This design was run with a modified .lib file in place of the original IHP SG13G2 PDK's. Gate delays, capacitances and power were changed (see the excerpt below), so these are not the results of the original IHP SG13G2. The PDK's .lef, .gds and wire RC files are unchanged.

===== src/rtl/wb_master_bridge.sv =====
// CPU-side 16-bit request port bridged onto a 32-bit Wishbone classic master.
// A single transaction runs at a time, with a per-transaction wait-cycle timeout.
module wb_master_bridge #(
    parameter logic [31:0] BASE_ADDR      = 32'h3000_0000,
    parameter logic [7:0]  TIMEOUT_CYCLES = 8'd255
) (
    input  logic        wb_clk_i,
    input  logic        wb_rst_i,
    input  logic        cpu_req_i,
    input  logic        cpu_we_i,
    input  logic [15:0] cpu_addr_i,
    input  logic [15:0] cpu_wdata_i,
    input  logic [1:0]  cpu_be_i,
    output logic        cpu_busy_o,
    output logic        cpu_done_o,
    output logic        cpu_err_o,
    output logic [15:0] cpu_rdata_o,
    output logic        wbm_cyc_o,
    output logic        wbm_stb_o,
    output logic        wbm_we_o,
    output logic [31:0] wbm_adr_o,
    output logic [31:0] wbm_dat_o,
    output logic [3:0]  wbm_sel_o,
    input  logic [31:0] wbm_dat_i,
    input  logic        wbm_ack_i
);

    typedef enum logic [1:0] {
        IDLE,
        BUS,
        RESP
    } state_t;

    state_t     state;
    logic [7:0] wait_cnt;
    logic       hi_half;

    always_ff @(posedge wb_clk_i or posedge wb_rst_i) begin
        if (wb_rst_i) begin
            state       <= IDLE;
            wait_cnt    <= '0;
            hi_half     <= 1'b0;
            cpu_busy_o  <= 1'b0;
            cpu_done_o  <= 1'b0;
            cpu_err_o   <= 1'b0;
            cpu_rdata_o <= '0;
            wbm_cyc_o   <= 1'b0;
            wbm_stb_o   <= 1'b0;
            wbm_we_o    <= 1'b0;
            wbm_adr_o   <= '0;
            wbm_dat_o   <= '0;
            wbm_sel_o   <= '0;
        end else begin
            case (state)
                IDLE: begin
                    if (cpu_req_i) begin
                        // Bus-side fields are latched here and held for the whole cycle
                        hi_half    <= cpu_addr_i[0];
                        wbm_adr_o  <= {BASE_ADDR[31:17], cpu_addr_i[15:1], 2'b00};
                        wbm_dat_o  <= cpu_addr_i[0] ? {cpu_wdata_i, 16'h0000}
                                                    : {16'h0000, cpu_wdata_i};
                        wbm_sel_o  <= cpu_addr_i[0] ? {cpu_be_i, 2'b00}
                                                    : {2'b00, cpu_be_i};
                        wbm_we_o   <= cpu_we_i;
                        wbm_cyc_o  <= 1'b1;
                        wbm_stb_o  <= 1'b1;
                        cpu_busy_o <= 1'b1;
                        wait_cnt   <= '0;
                        state      <= BUS;
                    end
                end
                BUS: begin
                    // Ack takes priority, so an ack on the expiry edge still completes cleanly
                    if (wbm_ack_i) begin
                        wbm_cyc_o  <= 1'b0;
                        wbm_stb_o  <= 1'b0;
                        cpu_done_o <= 1'b1;
                        cpu_err_o  <= 1'b0;
                        if (!wbm_we_o) begin
                            cpu_rdata_o <= hi_half ? wbm_dat_i[31:16] : wbm_dat_i[15:0];
                        end
                        state <= RESP;
                    end else if (wait_cnt == TIMEOUT_CYCLES) begin
                        wbm_cyc_o   <= 1'b0;
                        wbm_stb_o   <= 1'b0;
                        cpu_done_o  <= 1'b1;
                        cpu_err_o   <= 1'b1;
                        cpu_rdata_o <= '0;
                        state       <= RESP;
                    end else begin
                        wait_cnt <= wait_cnt + 8'd1;
                    end
                end
                RESP: begin
                    cpu_done_o <= 1'b0;
                    cpu_err_o  <= 1'b0;
                    cpu_busy_o <= 1'b0;
                    state      <= IDLE;
                end
                default: begin
                    state <= IDLE;
                end
            endcase
        end
    end

endmodule

===== config.mk =====
export PLATFORM = ihp-sg13g2
export DESIGN_NAME = wb_master_bridge
export DESIGN_NICKNAME = d
export VERILOG_FILES = /design/src/rtl/wb_master_bridge.sv
export SDC_FILE = /design/constraint.sdc
export NUM_CORES = 1
export LEC_CHECK = 0
export CORE_UTILIZATION = 30
export CTS_CLUSTER_DIAMETER = 150
export DETAILED_ROUTE_END_ITERATION = 6
export DONT_BUFFER_PORTS = 1
export GPL_ROUTABILITY_DRIVEN = 0
export GPL_TIMING_DRIVEN = 0
export LIB_FILES = /design/modified/sg13g2_stdcell_typ_1p20V_25C.lib
export PLACE_DENSITY_LB_ADDON = 0.3
export SLEW_MARGIN = 10
export SYNTH_ARGS = -nofsm -noshare
export SYNTH_HDL_FRONTEND = slang
export SYNTH_SLANG_ARGS = --single-unit

===== constraint.sdc =====
create_clock -name wb_clk_i -period 3.3 [get_ports wb_clk_i]
set_input_delay 0.495 -clock wb_clk_i [delete_from_list [all_inputs] [get_ports wb_clk_i]]
set_output_delay 0.495 -clock wb_clk_i [all_outputs]
set_load 0.02 [all_outputs]

===== ihp-sg13g2_excerpts/config.mk =====
# Some lines of ihp-sg13g2/config.mk
# A value set with ?= is a default, which the design's own settings replace.
export DONT_USE_CELLS += \
sg13g2_lgcp_1 \
sg13g2_sighold \
sg13g2_slgcp_1 \
sg13g2_dfrbp_2
export IO_PLACER_V ?= Metal2
export IO_PLACER_H ?= Metal3
export CORE_MARGIN ?= 17.5
export PLACE_DENSITY ?= 0.65
export MIN_ROUTING_LAYER    ?= Metal2
export MAX_ROUTING_LAYER    ?= Metal5

===== ihp-sg13g2_excerpts/tech.lef =====
# Some lines of ihp-sg13g2/lef/sg13g2_tech.lef
LAYER Metal2
  TYPE ROUTING ;
  DIRECTION VERTICAL ;
  PITCH 0.48 ;
  WIDTH 0.20 ;
END Metal2
LAYER Metal3
  TYPE ROUTING ;
  DIRECTION HORIZONTAL ;
  PITCH 0.42 ;
  WIDTH 0.20 ;
END Metal3
LAYER Metal4
  TYPE ROUTING ;
  DIRECTION VERTICAL ;
  PITCH 0.48 ;
  WIDTH 0.20 ;
END Metal4
LAYER Metal5
  TYPE ROUTING ;
  DIRECTION HORIZONTAL ;
  PITCH 0.42 ;
  WIDTH 0.20 ;
END Metal5
# Some lines of ihp-sg13g2/lef/sg13g2_stdcell.lef
SITE CoreSite
  CLASS CORE ;
  SIZE 0.48 BY 3.78 ;
END CoreSite

===== ihp-sg13g2_excerpts/setRC.tcl =====
# Some lines of ihp-sg13g2/setRC.tcl
# kohm/um and pF/um, for estimates until the routed wires are extracted.
set_layer_rc -layer Metal2 -resistance 2.53519E-03 -capacitance 1.69121E-04
set_layer_rc -layer Metal3 -resistance 1.54329E-03 -capacitance 1.82832E-04
set_layer_rc -layer Metal4 -resistance 6.31424E-04 -capacitance 1.66454E-04
set_layer_rc -layer Metal5 -resistance 6.84051E-04 -capacitance 8.57431E-05
set_wire_rc -signal -resistance 2.07259E-03 -capacitance 1.73072E-04
set_wire_rc -clock -resistance 2.48603E-03 -capacitance 1.44812E-04

===== ihp-sg13g2_excerpts/modified/cells.lib =====
/* modified .lib: these are not the original PDK's values */
/* Excerpt of the modified library that the flow read. Cells: for some kinds of gate, the type with
   the most instances after synthesis of run 1. Some cells of the worst setup path after layout of
   run 1 are included. Delay tables are given for some arcs of that path, cut to the rows and
   columns near its slews and loads. Further tables are examples, with their first few index points
   only. Everything else is left out. */
/* /design/modified/sg13g2_stdcell_typ_1p20V_25C.lib (modified) */
library (sg13g2_stdcell_typ_1p20V_25C) {
  delay_model : table_lookup;
  capacitive_load_unit (1,pf);
  leakage_power_unit : "1pW";
  time_unit : "1ns";
  voltage_unit : "1V";
  nom_voltage : 1.2;
  power_lut_template (POWER_7x7ds1) {
    variable_1 : input_transition_time;
    variable_2 : total_output_net_capacitance;
  }
  lu_table_template (TIMING_DELAY_7x7ds1) {
    variable_1 : input_net_transition;
    variable_2 : total_output_net_capacitance;
  }
  power_lut_template (passive_POWER_7x1ds1) {
    variable_1 : input_transition_time;
  }
  cell (sg13g2_a21oi_1) {
    area : 9.072;
    cell_leakage_power : 262.152;
    pin (Y) {
      direction : "output";
      function : "!((A1*A2)+B1)";
      timing () {
        related_pin : "A1";
        timing_sense : negative_unate;
        timing_type : combinational;
        cell_rise (TIMING_DELAY_7x7ds1) {
          index_1 ("0.0186, 0.0966");
          index_2 ("0.001, 0.0234");
          values ( \
            "0.064267, 0.244823", \
            "0.0995275, 0.289292" \
          );
        }
      }
    }
    pin (A1) {
      direction : "input";
      capacitance : 0.00301392;
    }
    pin (A2) {
      direction : "input";
      capacitance : 0.00304949;
    }
    pin (B1) {
      direction : "input";
      capacitance : 0.00287829;
    }
  }
  cell (sg13g2_and2_1) {
    area : 9.072;
    cell_leakage_power : 167.884;
    pin (X) {
      direction : "output";
      function : "(A*B)";
      timing () {
        related_pin : "A";
        timing_sense : positive_unate;
        timing_type : combinational;
        cell_rise (TIMING_DELAY_7x7ds1) {
          index_1 ("0.0186, 0.0966");
          index_2 ("0.001, 0.0234");
          values ( \
            "0.0848608, 0.172905", \
            "0.126064, 0.215354" \
          );
        }
      }
    }
    pin (A) {
      direction : "input";
      capacitance : 0.0030765;
    }
    pin (B) {
      direction : "input";
      capacitance : 0.00306871;
    }
  }
  cell (sg13g2_buf_1) {
    area : 7.2576;
    cell_leakage_power : 124.658;
    pin (X) {
      direction : "output";
      function : "A";
      timing () {
        related_pin : "A";
        timing_sense : positive_unate;
        timing_type : combinational;
        cell_rise (TIMING_DELAY_7x7ds1) {
          index_1 ("0.0186, 0.0966");
          index_2 ("0.0234, 0.039, 0.0648");
          values ( \
            "0.123387, 0.170013, 0.246976", \
            "0.159674, 0.206376, 0.283218" \
          );
        }
      }
    }
    pin (A) {
      direction : "input";
      capacitance : 0.00248973;
    }
  }
  cell (sg13g2_buf_2) {
    area : 9.072;
    pin (X) {
      direction : "output";
      function : "A";
      timing () {
        related_pin : "A";
        timing_sense : positive_unate;
        timing_type : combinational;
        cell_rise (TIMING_DELAY_7x7ds1) {
          index_1 ("0.174, 0.3294");
          index_2 ("0.001, 0.0468");
          values ( \
            "0.125974, 0.203759", \
            "0.163487, 0.245797" \
          );
        }
      }
    }
    pin (A) {
      direction : "input";
      capacitance : 0.00288119;
    }
  }
  cell (sg13g2_buf_8) {
    area : 23.5872;
    pin (X) {
      direction : "output";
      function : "A";
      timing () {
        related_pin : "A";
        timing_sense : positive_unate;
        timing_type : combinational;
        cell_rise (TIMING_DELAY_7x7ds1) {
          index_1 ("0.0186, 0.0966");
          index_2 ("0.001, 0.1872, 0.312");
          values ( \
            "0.0597813, 0.137721, 0.184658", \
            "0.100236, 0.179434, 0.226212" \
          );
        }
      }
    }
    pin (A) {
      direction : "input";
      capacitance : 0.00942236;
    }
  }
  cell (sg13g2_dfrbpq_1) {
    area : 48.9888;
    cell_leakage_power : 740.248;
    pin (Q) {
      direction : "output";
      function : "IQ";
      timing () {
        related_pin : "CLK";
        timing_sense : non_unate;
        timing_type : rising_edge;
        cell_rise (TIMING_DELAY_7x7ds1) {
          index_1 ("0.0186, 0.0966");
          index_2 ("0.001, 0.0234");
          values ( \
            "0.128176, 0.181676", \
            "0.158984, 0.212956" \
          );
        }
      }
    }
    pin (CLK) {
      direction : "input";
      capacitance : 0.00279738;
      internal_power () {
        rise_power (passive_POWER_7x1ds1) {
          index_1 ("0.0186, 0.0966");
          values ( \
            "0.00673855, 0.0065029" \
          );
        }
      }
    }
    pin (D) {
      direction : "input";
      capacitance : 0.00143382;
    }
    pin (RESET_B) {
      direction : "input";
      capacitance : 0.00513753;
    }
    ff (IQ,IQN) {
      clear : "RESET_B'";
      clocked_on : "CLK";
      next_state : "D";
    }
  }
  cell (sg13g2_inv_1) {
    area : 5.4432;
    cell_leakage_power : 80.6441;
    pin (Y) {
      direction : "output";
      function : "!(A)";
      timing () {
        related_pin : "A";
        timing_sense : negative_unate;
        timing_type : combinational;
        cell_rise (TIMING_DELAY_7x7ds1) {
          index_1 ("0.0186, 0.0966, 0.174");
          index_2 ("0.001, 0.0234");
          values ( \
            "0.0152179, 0.0628237", \
            "0.0294767, 0.0942605", \
            "0.0365999, 0.119162" \
          );
        }
      }
    }
    pin (A) {
      direction : "input";
      capacitance : 0.00309685;
    }
  }
  cell (sg13g2_mux2_1) {
    area : 18.144;
    cell_leakage_power : 529.629;
    pin (X) {
      direction : "output";
      function : "(!S*A0)+(S*A1)";
      timing () {
        related_pin : "A0";
        timing_sense : positive_unate;
        timing_type : combinational;
        cell_rise (TIMING_DELAY_7x7ds1) {
          index_1 ("0.0186, 0.0966, 0.174");
          index_2 ("0.001, 0.0234");
          values ( \
            "0.106535, 0.201764", \
            "0.154424, 0.250102", \
            "0.187012, 0.283894" \
          );
        }
      }
      internal_power () {
        related_pin : "S";
        rise_power (POWER_7x7ds1) {
          index_1 ("0.0186, 0.0966");
          index_2 ("0.001, 0.0234, 0.039");
          values ( \
            "0.00481069, 0.00501241, 0.00502698", \
            "0.00476228, 0.00495377, 0.00498472" \
          );
        }
      }
    }
    pin (A0) {
      direction : "input";
      capacitance : 0.0040318;
    }
    pin (A1) {
      direction : "input";
      capacitance : 0.00418268;
    }
    pin (S) {
      direction : "input";
      capacitance : 0.00732295;
    }
  }
  cell (sg13g2_nand2_1) {
    area : 7.2576;
    cell_leakage_power : 122.681;
    pin (Y) {
      direction : "output";
      function : "!(A*B)";
      timing () {
        related_pin : "B";
        timing_sense : negative_unate;
        timing_type : combinational;
        cell_rise (TIMING_DELAY_7x7ds1) {
          index_1 ("0.0186, 0.0966");
          index_2 ("0.001, 0.0234");
          values ( \
            "0.0280678, 0.0956512", \
            "0.0553708, 0.141481" \
          );
        }
      }
    }
    pin (A) {
      direction : "input";
      capacitance : 0.00300137;
    }
    pin (B) {
      direction : "input";
      capacitance : 0.00309724;
    }
  }
  cell (sg13g2_nor2_1) {
    area : 7.2576;
    cell_leakage_power : 98.679;
    pin (Y) {
      direction : "output";
      function : "!(A+B)";
    }
    pin (A) {
      direction : "input";
      capacitance : 0.00425695;
    }
    pin (B) {
      direction : "input";
      capacitance : 0.00408668;
    }
  }
  cell (sg13g2_nor2b_1) {
    area : 9.072;
    pin (Y) {
      direction : "output";
      function : "!(A+!B_N)";
      timing () {
        related_pin : "A";
        timing_sense : negative_unate;
        timing_type : combinational;
        cell_fall (TIMING_DELAY_7x7ds1) {
          index_1 ("0.0186, 0.0966, 0.174");
          index_2 ("0.001, 0.0234");
          values ( \
            "0.0190225, 0.0641299", \
            "0.0374789, 0.104216", \
            "0.0473987, 0.13411" \
          );
        }
      }
    }
    pin (A) {
      direction : "input";
      capacitance : 0.00409287;
    }
    pin (B_N) {
      direction : "input";
      capacitance : 0.0031723;
    }
  }
  cell (sg13g2_o21ai_1) {
    area : 9.072;
    cell_leakage_power : 186.161;
    pin (Y) {
      direction : "output";
      function : "!((A1+A2)*B1)";
      timing () {
        related_pin : "A1";
        timing_sense : negative_unate;
        timing_type : combinational;
        cell_fall (TIMING_DELAY_7x7ds1) {
          index_1 ("0.174, 0.3294");
          index_2 ("0.001, 0.0234");
          values ( \
            "0.0844928, 0.19392", \
            "0.104782, 0.239276" \
          );
        }
      }
      internal_power () {
        related_pin : "B1";
        rise_power (POWER_7x7ds1) {
          index_1 ("0.0186, 0.0966, 0.174");
          index_2 ("0.001, 0.0234");
          values ( \
            "0.00157079, 0.00204713", \
            "0.00142854, 0.00182821", \
            "0.00156606, 0.00169404" \
          );
        }
      }
    }
    pin (A1) {
      direction : "input";
      capacitance : 0.00404586;
    }
    pin (A2) {
      direction : "input";
      capacitance : 0.00400872;
    }
    pin (B1) {
      direction : "input";
      capacitance : 0.00385156;
    }
  }
  cell (sg13g2_or3_1) {
    area : 12.7008;
    cell_leakage_power : 287.738;
    pin (X) {
      direction : "output";
      function : "(A+B+C)";
      timing () {
        related_pin : "A";
        timing_sense : positive_unate;
        timing_type : combinational;
        cell_rise (TIMING_DELAY_7x7ds1) {
          index_1 ("0.0186, 0.0966, 0.174");
          index_2 ("0.001, 0.0234, 0.039");
          values ( \
            "0.0574552, 0.117655, 0.156557", \
            "0.0938434, 0.154395, 0.193261", \
            "0.118583, 0.180106, 0.218938" \
          );
        }
      }
    }
    pin (A) {
      direction : "input";
      capacitance : 0.00326873;
    }
    pin (B) {
      direction : "input";
      capacitance : 0.00318481;
    }
    pin (C) {
      direction : "input";
      capacitance : 0.00302788;
    }
  }
  cell (sg13g2_tielo) {
    area : 7.2576;
    cell_leakage_power : 68.8391;
    pin (L_LO) {
      direction : "output";
      function : "0";
    }
  }
}

The following results are with the modified .lib, not the original.
# Word level (Yosys, flattened, before mapping)
# Cells that the tools add are included.
[word_totals]
output_inout_bits = 90
input_bits = 71
ramBits = 0
memories = 0
rom_bits = 0
latchBits = 0
elab_cells = 57
ff_bits = 84
[classes]
n_eq_ne = 8
div_mod_pow = 0
muxes = 24
n_reduce_logical = 12
shifts = 0
addsub = 1
n_mul = 0
n_bitwise = 0
magnitude_cmp = 0
[op_table]
columns = ["cell", "count"]
rows = [
  ["16-bit two-way mux", 4],
  ["32-bit two-way mux", 1],
  ["8-bit two-way mux", 3],
  ["8-bit case mux with 2 select lines", 1],
  ["8-bit by 1-bit adder with 8-bit output (second input constant)", 1],
  ["8-bit equality test (second input constant)", 1],
  ["2-bit inequality test (second input constant)", 4],
  ["1-bit case mux with 2 select lines", 4],
  ["2-bit AND reduction", 4],
  ["2-bit nonzero test", 4],
  ["1-bit two-way mux", 6],
  ["2-bit two-way mux", 3],
  ["3-bit AND reduction", 2],
  ["4-bit two-way mux", 1],
  ["2-bit case mux with 2 select lines", 1],
  ["4-bit AND reduction", 1],
  ["3-bit inequality test (second input constant)", 1],
  ["2-bit by 1-bit equality test with 1-bit output (second input constant)", 1],
  ["2-bit equality test (second input constant)", 1],
  ["2-bit zero test", 1],
]

# Logic depth before layout (Yosys ltp)
# Gate-level depths: netlist of run 1.
[depth]
ltp_word = 4
mapped_depth = 7
ltp_nobuf = 4

# Least setup slack after synthesis of run 1
# Ideal clock, no wire load.
[synth_path]
kind = "in2reg"
startpoint = "in wbm_ack_i"
endpoint = "reg cpu_rdata_o[0]"
required_time_ns = 3.202
slack_ns = 1.981
t_arrival_ns = 1.221
path_stages = 6
setup_ns = 0.098
path_buffers = 2
cell_sequence = "buf_4 nor2b_1 nand2_2 buf_1 nor2_1 a21o_1"
[synth_between]
elab_chain_cells = 2
elab_cells_between_ends = 4
classes_between = "1 x eq/ne; 1 x mux; 2 x reduce/logical"
[synth_rtl]
columns = ["element", "line", "source"]
rows = [
  ["start, declared", "25", "input logic wbm_ack_i"],
  ["2-bit inequality test (no source line) / 2-bit nonzero test (equally long branches)", "n/a", ""],
  ["3-bit AND reduction (no source line)", "n/a", ""],
  ["end signal, assigned", "80", "cpu_rdata_o <= hi_half ? wbm_dat_i[31:16] : wbm_dat_i[15:0];"],
  ["end, declared", "17", "output logic [15:0] cpu_rdata_o,"],
]
# Parallel ways exist; a longest one is shown, timed or not.
# A chain may end at the register's enable or synchronous reset.

# Worst setup path after layout of run 1
[layout_path]
startpoint = "reg state[0]"
endpoint = "reg wbm_sel_o[1]"
[layout_between]
elab_chain_cells = 2
[layout_rtl]
columns = ["element", "line", "source"]
rows = [
  ["start, declared", "34", "state_t state;"],
  ["start signal, assigned", "40", "state <= IDLE;"],
  ["start signal, assigned", "69", "state <= BUS;"],
  ["start signal, assigned", "82", "state <= RESP;"],
  ["2-bit zero test", "54", "case (state)"],
  ["2-bit AND reduction (no source line)", "n/a", ""],
  ["end signal, assigned", "62", "wbm_sel_o <= cpu_addr_i[0] ? {cpu_be_i, 2'b00}"],
  ["end, declared", "23", "output logic [3:0] wbm_sel_o,"],
]
# No other way between the ends.

# Use of the excerpt's cells after synthesis of run 1
[synth_cells_by_type]
columns = ["cell", "count", "area_um2"]
rows = [
  ["dfrbpq_1", 84, 4115.1],
  ["o21ai_1", 49, 444.5],
  ["buf_1", 30, 217.7],
  ["inv_1", 28, 152.4],
  ["nand2_1", 26, 188.7],
  ["nor2_1", 24, 174.2],
  ["mux2_1", 19, 344.7],
  ["nor2b_1", 19, 172.4],
  ["a21oi_1", 18, 163.3],
  ["buf_2", 5, 45.4],
  ["or3_1", 3, 38.1],
  ["and2_1", 2, 18.1],
  ["buf_8", 1, 23.6],
  ["tielo", 1, 7.3],
  ["other types (12)", 77, 821.8],
  ["total", 386, 6927.3],
]

# Cell delays on the worst setup path of the routed design of run 1
# With extracted wires. A load is pins plus wire; the timer also models wire resistance, so a delay can differ from the table's value at that load.
[layout_launch]
kind = "reg2reg"
launch_clock_arrival_ns = 0.3307
[layout_arcs]
columns = ["cell", "pins", "edges", "input_wire_delay_ns", "input_slew_ns", "load_pF", "arc_delay_ns"]
rows = [
  ["dfrbpq_1", "CLK to Q", "rise to rise", 0.0000, 0.0314, 0.0100, 0.1548],
  ["buf_8", "A to X", "rise to rise", 0.0001, 0.0412, 0.0366, 0.0864],
  ["nor2b_1", "A to Y", "rise to fall", 0.0003, 0.0337, 0.0131, 0.0491],
  ["nand2_1", "B to Y", "fall to rise", 0.0001, 0.0450, 0.0050, 0.0506],
  ["buf_4", "A to X", "rise to rise", 0.0000, 0.0400, 0.0271, 0.1107],
  ["buf_1", "A to X", "rise to rise", 0.0002, 0.0460, 0.0622, 0.2513],
  ["buf_2", "A to X", "rise to rise", 0.0003, 0.2752, 0.0157, 0.1763],
  ["buf_1", "A to X", "rise to rise", 0.0001, 0.0547, 0.0452, 0.2051],
  ["buf_2", "A to X", "rise to rise", 0.0005, 0.2023, 0.0203, 0.1658],
  ["buf_1", "A to X", "rise to rise", 0.0001, 0.0607, 0.0559, 0.2395],
  ["o21ai_1", "A1 to Y", "rise to fall", 0.0011, 0.2482, 0.0043, 0.1120],
]
[layout_capture]
t_arrival_ns = 1.9353
required_time_ns = 3.5258
slack_ns = 1.5906

The following results are with the modified .lib, not the original.
==> results of run 1 <==
==> worst reg2reg max path: stages, from the launching register on <==
cell	delay, ps
dfrbpq_1	150
buf_8	90
nor2b_1	50
nand2_1	50
buf_4	110
buf_1	250
buf_2	180
buf_1	210
buf_2	170
buf_1	240
o21ai_1	110
==> flip-flops by register name, indices dropped and copies added (netlist names), 2 cells and up <==
register     flops
wbm_adr_o       16
cpu_rdata_o     16
wbm_sel_o        4
wait_cnt         8
wbm_dat_o       32
state            2
==> power by group through the flow <==
stage	logic [uW]	registers, uW	clock network (uW)
final	456	1530	858
after global routing	523	1570	918
after CTS	457	1540	879
after detailed placement	455	1550	0
after global placement	419	1550	0
after floorplan	345	1450	0
==> per-stage QoR <==
step	hold slack, ps	setup WS [ps]	instances	util, %	total power (uW)
2_1_floorplan	228.3	1574	400	-	1792
3_3_place_gp	247.5	1159	400	31.43	1966
3_5_place_dp	244.5	1271	433	32.51	2004
4_1_cts	232.1	1549	462	36.34	2878
5_1_grt	233.3	1427	464	36.41	3008
6_report	248.2	1591	464	36.41	2840
==> layout by cell type (no fill, tap or decap), drive strengths merged, types with 2 or more instances in the layout <==
cell type,count
nand2b,21
nor3,3
mux2,19
tielo,15
nand2,27
a21oi,18
or3,3
buf,106
nand3,21
nor2,24
nor2b,20
a22oi,3
and2,2
o21ai,49
dfrbpq,84
inv,28
a21o,17
nand4,2
==> cell usage after synthesis (2+ instances only) <==
library cell and number:
nor2_1 24, o21ai_1 49, a21o_1 17, a21oi_1 18, nand3_1 21, nor3_1 2, and2_1 2, or3_1 3
nor2b_1 19, dfrbpq_1 84, buf_1 30, buf_4 6, mux2_1 19, nand2_1 26, nand4_1 2, buf_2 5
nand2b_1 21, a22oi_1 3, inv_1 28
==> how the worst min path moves through the flow <==
stage	from	endpoint	slack [ps]
2_1_floorplan	wait_cnt[7]	wait_cnt[7]	230
3_3_place_gp	wait_cnt[7]	wait_cnt[7]	250
3_5_place_dp	wait_cnt[7]	wait_cnt[7]	240
4_1_cts	cpu_wdata_i[15]	wbm_dat_o[31]	230
5_1_grt	cpu_be_i[0]	wbm_sel_o[2]	230
6_report	wait_cnt[7]	wait_cnt[7]	250
==> cells by family after synthesis <==
logic type      synth area share (%)
simple gates                   15.56
compound gates                 12.36
flops                          59.40
other cells                   0.1048
mux                            4.977
buf+inv                        7.596
==> per-layer routing <==
metal	track usage (%)	vias to the layer above	wire length [um]
Metal4	0	0	90
Metal1	-	1464	-
Metal2	14.53	1276	8548
Metal3	10.88	20	7857
Metal5	0	-	0
==> cell type report <==
type                       count  area [um^2]
buffer                        42        373.8
clock buffer                  29        858.2
fill                        1434        14220
inverter                      28        152.4
multi-input combinational    231         2279
sequential                    84         4115
tie                           15        108.9
timing repair buffer          35        254.0
==> summary.txt, run 1 <==
Outcome: finished with violations
Failing checks: fanout limit
Post-route DRC violation count: 0
Startpoint of the worst-slack reg-to-reg timing path: state[0]
Relative slew slack: 86.50%
Aggregate global-route resource usage: 6.271%
Maximum frequency from static timing analysis: 585.0 MHz
Sort of element at the start of the critical path: flip-flop
Standard-cell rows: 39
Worst-case register-to-register setup slack: 1590 ps
Cell with the largest stage delay on the worst path: buf_1
Area after detailed placement: 7268 um^2
Crit path launch: state[0]
Routed length per placed instance: 35.55 um
CTS tree: built
Number of detailed-routing iterations run before antenna repair: 4
Die Span X: 187.0 um
Post-Layout Inst Area: 8141 um^2
Violation count after the first detailed-routing iteration: 130
Antenna Violating Nets Remaining: 0
End of the critical path: wbm_sel_o[1]
Synth Warn #: 1
Number of max-fanout violations in the final report: 1
Worst-skew pair later-pin latency: 330 ps
Layout cell share with drive strength beyond 1: 9.483%
Worst path buffer plus inverter count: 7
Critical Path AT: 1940 ps
Pint: 1825 uW
Input/output buffers: 0
Number of distinct library cells after synthesis: 26
CTS Buffer Depth: 2
Die boundary height: 187.0 um
Final-layout setup total negative slack: 0 ps
Largest net degree at the start of global routing: 17
Maximum VDD drop: 5.946 mV
CP Depth: 10
Tapcells inserted: 0
Leakage component of the power: 1.133 uW
Vias after detailed routing: 2760
Most area-hungry cell type in the Yosys netlist: dfrbpq_1
Switching power of the nets: 1014 uW
Global-route wire length before repair: 23370 um
Count of antenna diodes in the layout: 0
Share of the yosys chip area belonging to registers: 59.40%
Main area contributors after synthesis: dfrbpq_1 (59%), o21ai_1 (6.4%), mux2_1 (5.0%)
Max Transition Viols Final: 0
Required arrival time at the worst endpoint: 3530 ps
Number of antenna violations at the first check in global routing: 0
Share of power burned in combinational logic: 16.1%
Post-detailed-placement half-perimeter wirelength: 13460 um
Number of maximum-capacitance violations: 0
# IOs: 161
Synth-to-layout area growth: 17.52%
Number of cells on the worst hold path: 1
Critical R2R Capture: wbm_sel_o[1]
Number of hold-repair buffers added at the cts stage: 0
Switching part of the total: 35.71%
Min cycle time layout: 1709 ps
# Post-CTS Setup Buffers: 0
Final critical-path share of the clock period: 51.80%
TritonCTS Sinks: 84
Sequential power share: 53.7%
Setup repair after global routing missed its margin: no
Worst hold-check path type: reg -> reg
Critical Path Sink Type: flip-flop
Worst Max-Slew Pin Slew: 338.6 ps
Number of cells on the worst reg-to-reg path: 10
Post_cts resized: 0
Share of total power in the clock network: 30.2%
Placeable core region: 22360 um^2
Cell area power density: 348.8 nW/um^2
CTS clk-pin slew, worst paths: 30 ps
Final Hold Vio Count: 0
Count of mapped cells out of synthesis: 386
Total standard cell area after synthesis: 6927 um^2
Clock Skew: 3.453 ps
Clock H-tree levels: 4
Starting Density: 30.98%
Via count of the first global-routing pass: 3030
Buffer cell driving the clock tree root: buf_8
Maximum fanout along the worst path: 8
WS Path Type: reg -> reg
TritonCTS buffer count: 17
Via-per-instance ratio: 5.948
Longest individual stage delay on the worst path: 250 ps
Synthesized flop and latch total: 84
Count of final setup violators: 0
Main flop type after synthesis: dfrbpq_1
Die Footprint: 34950 um^2
Crit-path most repeated cell: buf_1
Post-synth top area share: 59.40%
Worst path top cell family by delay: buffers and inverters
Total wirelength of the detailed-routed design: 16500 um
Total congestion overflow after global routing: 0
Syn_area_per_cell: 17.95 um^2
Final nets: 525
Cells along the critical path: buf_8 > nor2b_1 > nand2_1 > buf_4 > buf_1 > buf_2 > buf_1 > buf_2 > buf_1 > o21ai_1
No activity file was read; power rests on OpenSTA's default activity.
==> run 2: changes to the inputs <==
- clock period: 3.3 -> 1.7 ns (I/O delays scaled with it)
The following results are with the modified .lib, not the original.
==> run 2 against run 1 <==
The run still ends with fanout limit unresolved. Worst setup slack worse by 1400 ps. Register-to-register slack worse by 1400 ps. First-iteration DRC count fell by 6.9%. Sequential power grew 93%. Clock power grew 95%. Combinational power grew 96%. Cell area rose by 1.0%. Maximum frequency increased by 11%. Global-route usage about the same. Non-clock buffer count is 5 higher. Clock skew is essentially flat. Power is 94% higher. Largest cell class unchanged. Highest routed layer unchanged.
==> summary.txt, run 2 (synthesis gave the netlist of run 1 again) <==
# Post-CTS Setup Buffers: 0 (unchanged)
WS Path Type: reg -> reg
Sequential power share: 53.6% (about the same)
Via-per-instance ratio: 5.900 (-0.82%)
Worst-case register-to-register setup slack: 170 ps (-1430 ps)
Global-route wire length before repair: 23440 um (+0.28%)
Largest net degree at the start of global routing: 17 (unchanged)
TritonCTS Sinks: 84 (unchanged)
Layout cell share with drive strength beyond 1: 9.808% (+0.33 points)
Routed length on Metal3: 7876 um (+0.24%)
Via count of the first global-routing pass: 3041 (+0.36%)
Die boundary height: 187.0 um (unchanged)
TritonCTS buffer count: 17 (unchanged)
Number of fill cells: 1426 (-0.56%)
Critical Path AT: 1770 ps (-170 ps)
Highest metal layer used by the detailed router: Metal4
Worst-skew pair later-pin latency: 330 ps (about the same)
Final critical-path share of the clock period: 90.28% (+38 points)
Placeable core region: 22360 um^2 (unchanged)
Reg area: 4115 um^2 (unchanged)
Metal2 routed wirelength after detailed routing: 8625 um (+0.90%)
Antenna Violating Nets Remaining: 0 (unchanged)
Starting Density: 30.98% (unchanged)
Number of max-fanout violations in the final report: 1 (unchanged)
Failing checks: fanout limit
Min cycle time layout: 1535 ps (-174.7 ps)
Final nets: 530 (+0.95%)
Leakage component of the power: 1.129 uW (-0.29%)
Input/output buffers: 0 (unchanged)
Worst hold-check path type: in -> reg
Worst Max-Slew Pin Slew: 337.5 ps (-1.141 ps)
Max Transition Viols Final: 0 (unchanged)
Startpoint of the worst-slack reg-to-reg timing path: state[0]
Aggregate global-route resource usage: 6.288% (+0.017 points)
Number of detailed-routing iterations run before antenna repair: 4 (unchanged)
# IOs: 161 (unchanged)
Post-detailed-placement half-perimeter wirelength: 13460 um (unchanged)
Share of total power in the clock network: 30.2% (about the same)
Metal4 wirelength from detailed routing: 92 um (+2.2%)
Synth-to-layout area growth: 18.75%
Number of antenna violations at the first check in global routing: 0 (unchanged)
Number of cells on the worst reg-to-reg path: 9 (-1)
Clock Skew: 3.448 ps (-0.004360 ps)
Maximum frequency from static timing analysis: 651.6 MHz (+11%)
Buffer cell driving the clock tree root: buf_8
Pint: 3547 uW (+94%)
Most common cell after layout, fill and taps aside: dfrbpq_1
Maximum fanout along the worst path: 8 (unchanged)
Hold Crit Endpoint: wbm_dat_o[27]
Register with the most flip-flops: wbm_dat_o
Worst setup slack after placement: -88.70 ps (-1360 ps)
Number of cells on the worst hold path: 2 (+1)
Count of final setup violators: 0 (unchanged)
Share of power burned in combinational logic: 16.2% (about the same)
Leading cell types in the layout, fill and taps excluded: dfrbpq_1 (84), buf_1 (63), o21ai_1 (49)
Required arrival time at the worst endpoint: 1930 ps (-1600 ps)
Minimum setup slack in the final design: 165.3 ps (-1425 ps)
Crit-path most repeated cell: buf_1
Largest registers in the final layout: wbm_dat_o (32), cpu_rdata_o (16), wbm_adr_o (16)
Maximum VDD drop: 11.55 mV (+94%)
Total wirelength of the detailed-routed design: 16590 um (+0.59%)
Count of antenna diodes in the layout: 0 (unchanged)
Critical Path Sink Type: flip-flop
Post-route DRC violation count: 0 (unchanged)
Routed length per placed instance: 35.38 um (-0.48%)
Clock H-tree levels: 4 (unchanged)
Relative slew slack: 86.54% (about the same)
Sort of element at the start of the critical path: flip-flop
Min Hold Slack: 24.46 ps (-223.7 ps)
Worst path top cell family by delay: buffers and inverters
Total congestion overflow after global routing: 0 (unchanged)
Cells along the critical path: buf_8 > nor2b_1 > and2_1 > buf_1 > buf_4 > buf_1 > buf_2 > buf_1 > o21ai_1
Critical R2R Capture: wbm_dat_o[22]
CTS tree: built
Outcome: finished with violations
Vias after detailed routing: 2767 (+0.25%)
Violation count after the first detailed-routing iteration: 121 (-6.9%)
Cell with the largest stage delay on the worst path: buf_1
Cell area power density: 671.1 nW/um^2 (+92%)
Largest register FFs: 32 (unchanged)
Switching power of the nets: 1972 uW (+94%)
CTS Buffer Depth: 2 (unchanged)
CTS clk-pin slew, worst paths: 30 ps (about the same)
Beginning of the worst hold path: cpu_wdata_i[11]
Tapcells inserted: 0 (unchanged)
Area after detailed placement: 7268 um^2 (unchanged)
Post-Layout Inst Area: 8226 um^2 (+1.0%)
Final Hold Vio Count: 0 (unchanged)
Longest individual stage delay on the worst path: 240 ps (about the same)
Die Span X: 187.0 um (unchanged)
Switching part of the total: 35.73% (about the same)
Number of maximum-capacitance violations: 0 (unchanged)
Die Footprint: 34950 um^2 (unchanged)
Setup repair after global routing missed its margin: no
Footprint of the multi-input gates: 2279 um^2 (unchanged)
Standard-cell rows: 39 (unchanged)
Worst path buffer plus inverter count: 6 (-1)
[run 2: cell types whose count changed in the layout (fill, tap and decap cells not counted), sizes merged]
| cell | delta |
|---|---|
| dlygate4sd3 | +5 |
[run 2: power groups by stage]
stage	Sequential (uW)	Clock [uW]	Combinational, uW
4_1_cts	3000	1710	890
3_5_place_dp	3010	0	884
5_1_grt	3040	1780	1020
2_1_floorplan	2810	0	669
3_3_place_gp	3000	0	812
6_report	2960	1670	893
[run 2: per-layer routing]
layer,vias up,track usage (%)
Metal5,-,0
Metal2,1274,14.57
Metal4,0,0
Metal3,20,10.91
Metal1,1473,-
[run 2: what timing repair did]
item / in CTS / in global routing
hold buffers: 3 / 2
setup endpoints to repair: 8 / 8
endpoints found under the hold margin: 3 / 2
gates resized for setup: 1 / 1
[run 2: per-stage QoR]
stage / cells / TNS [ps] / utilization, % / total power [uW]
4_1_cts: 465 / 0 / 36.57 / 5591
3_5_place_dp: 433 / -622.5 / 32.51 / 3889
2_1_floorplan: 400 / 0 / - / 3479
3_3_place_gp: 400 / -14240 / 31.43 / 3816
6_report: 469 / 0 / 36.79 / 5521
5_1_grt: 469 / 0 / 36.79 / 5845
[run 2: worst max path at each step]
stage | depth (start not counted) | start | end
6_report | 9 | state[0] | wbm_dat_o[22]
5_1_grt | 9 | state[0] | wbm_sel_o[3]
4_1_cts | 10 | state[0] | wbm_sel_o[1]
3_5_place_dp | 9 | cpu_req_i | wbm_sel_o[1]
3_3_place_gp | 1 | wb_rst_i | wbm_dat_o[14]
2_1_floorplan | 1 | wb_rst_i | cpu_busy_o
[run 2: cell type report]
| type | count | share of cell area, % |
|---|---|---|
| Buffer | 42 | 4.543 |
| Multi-Input combinational cell | 231 | 27.70 |
| Inverter | 28 | 1.853 |
| Clock buffer | 29 | 10.43 |
| Timing Repair Buffer | 40 | 4.124 |
| Sequential cell | 84 | 50.02 |
| Tie cell | 15 | 1.323 |
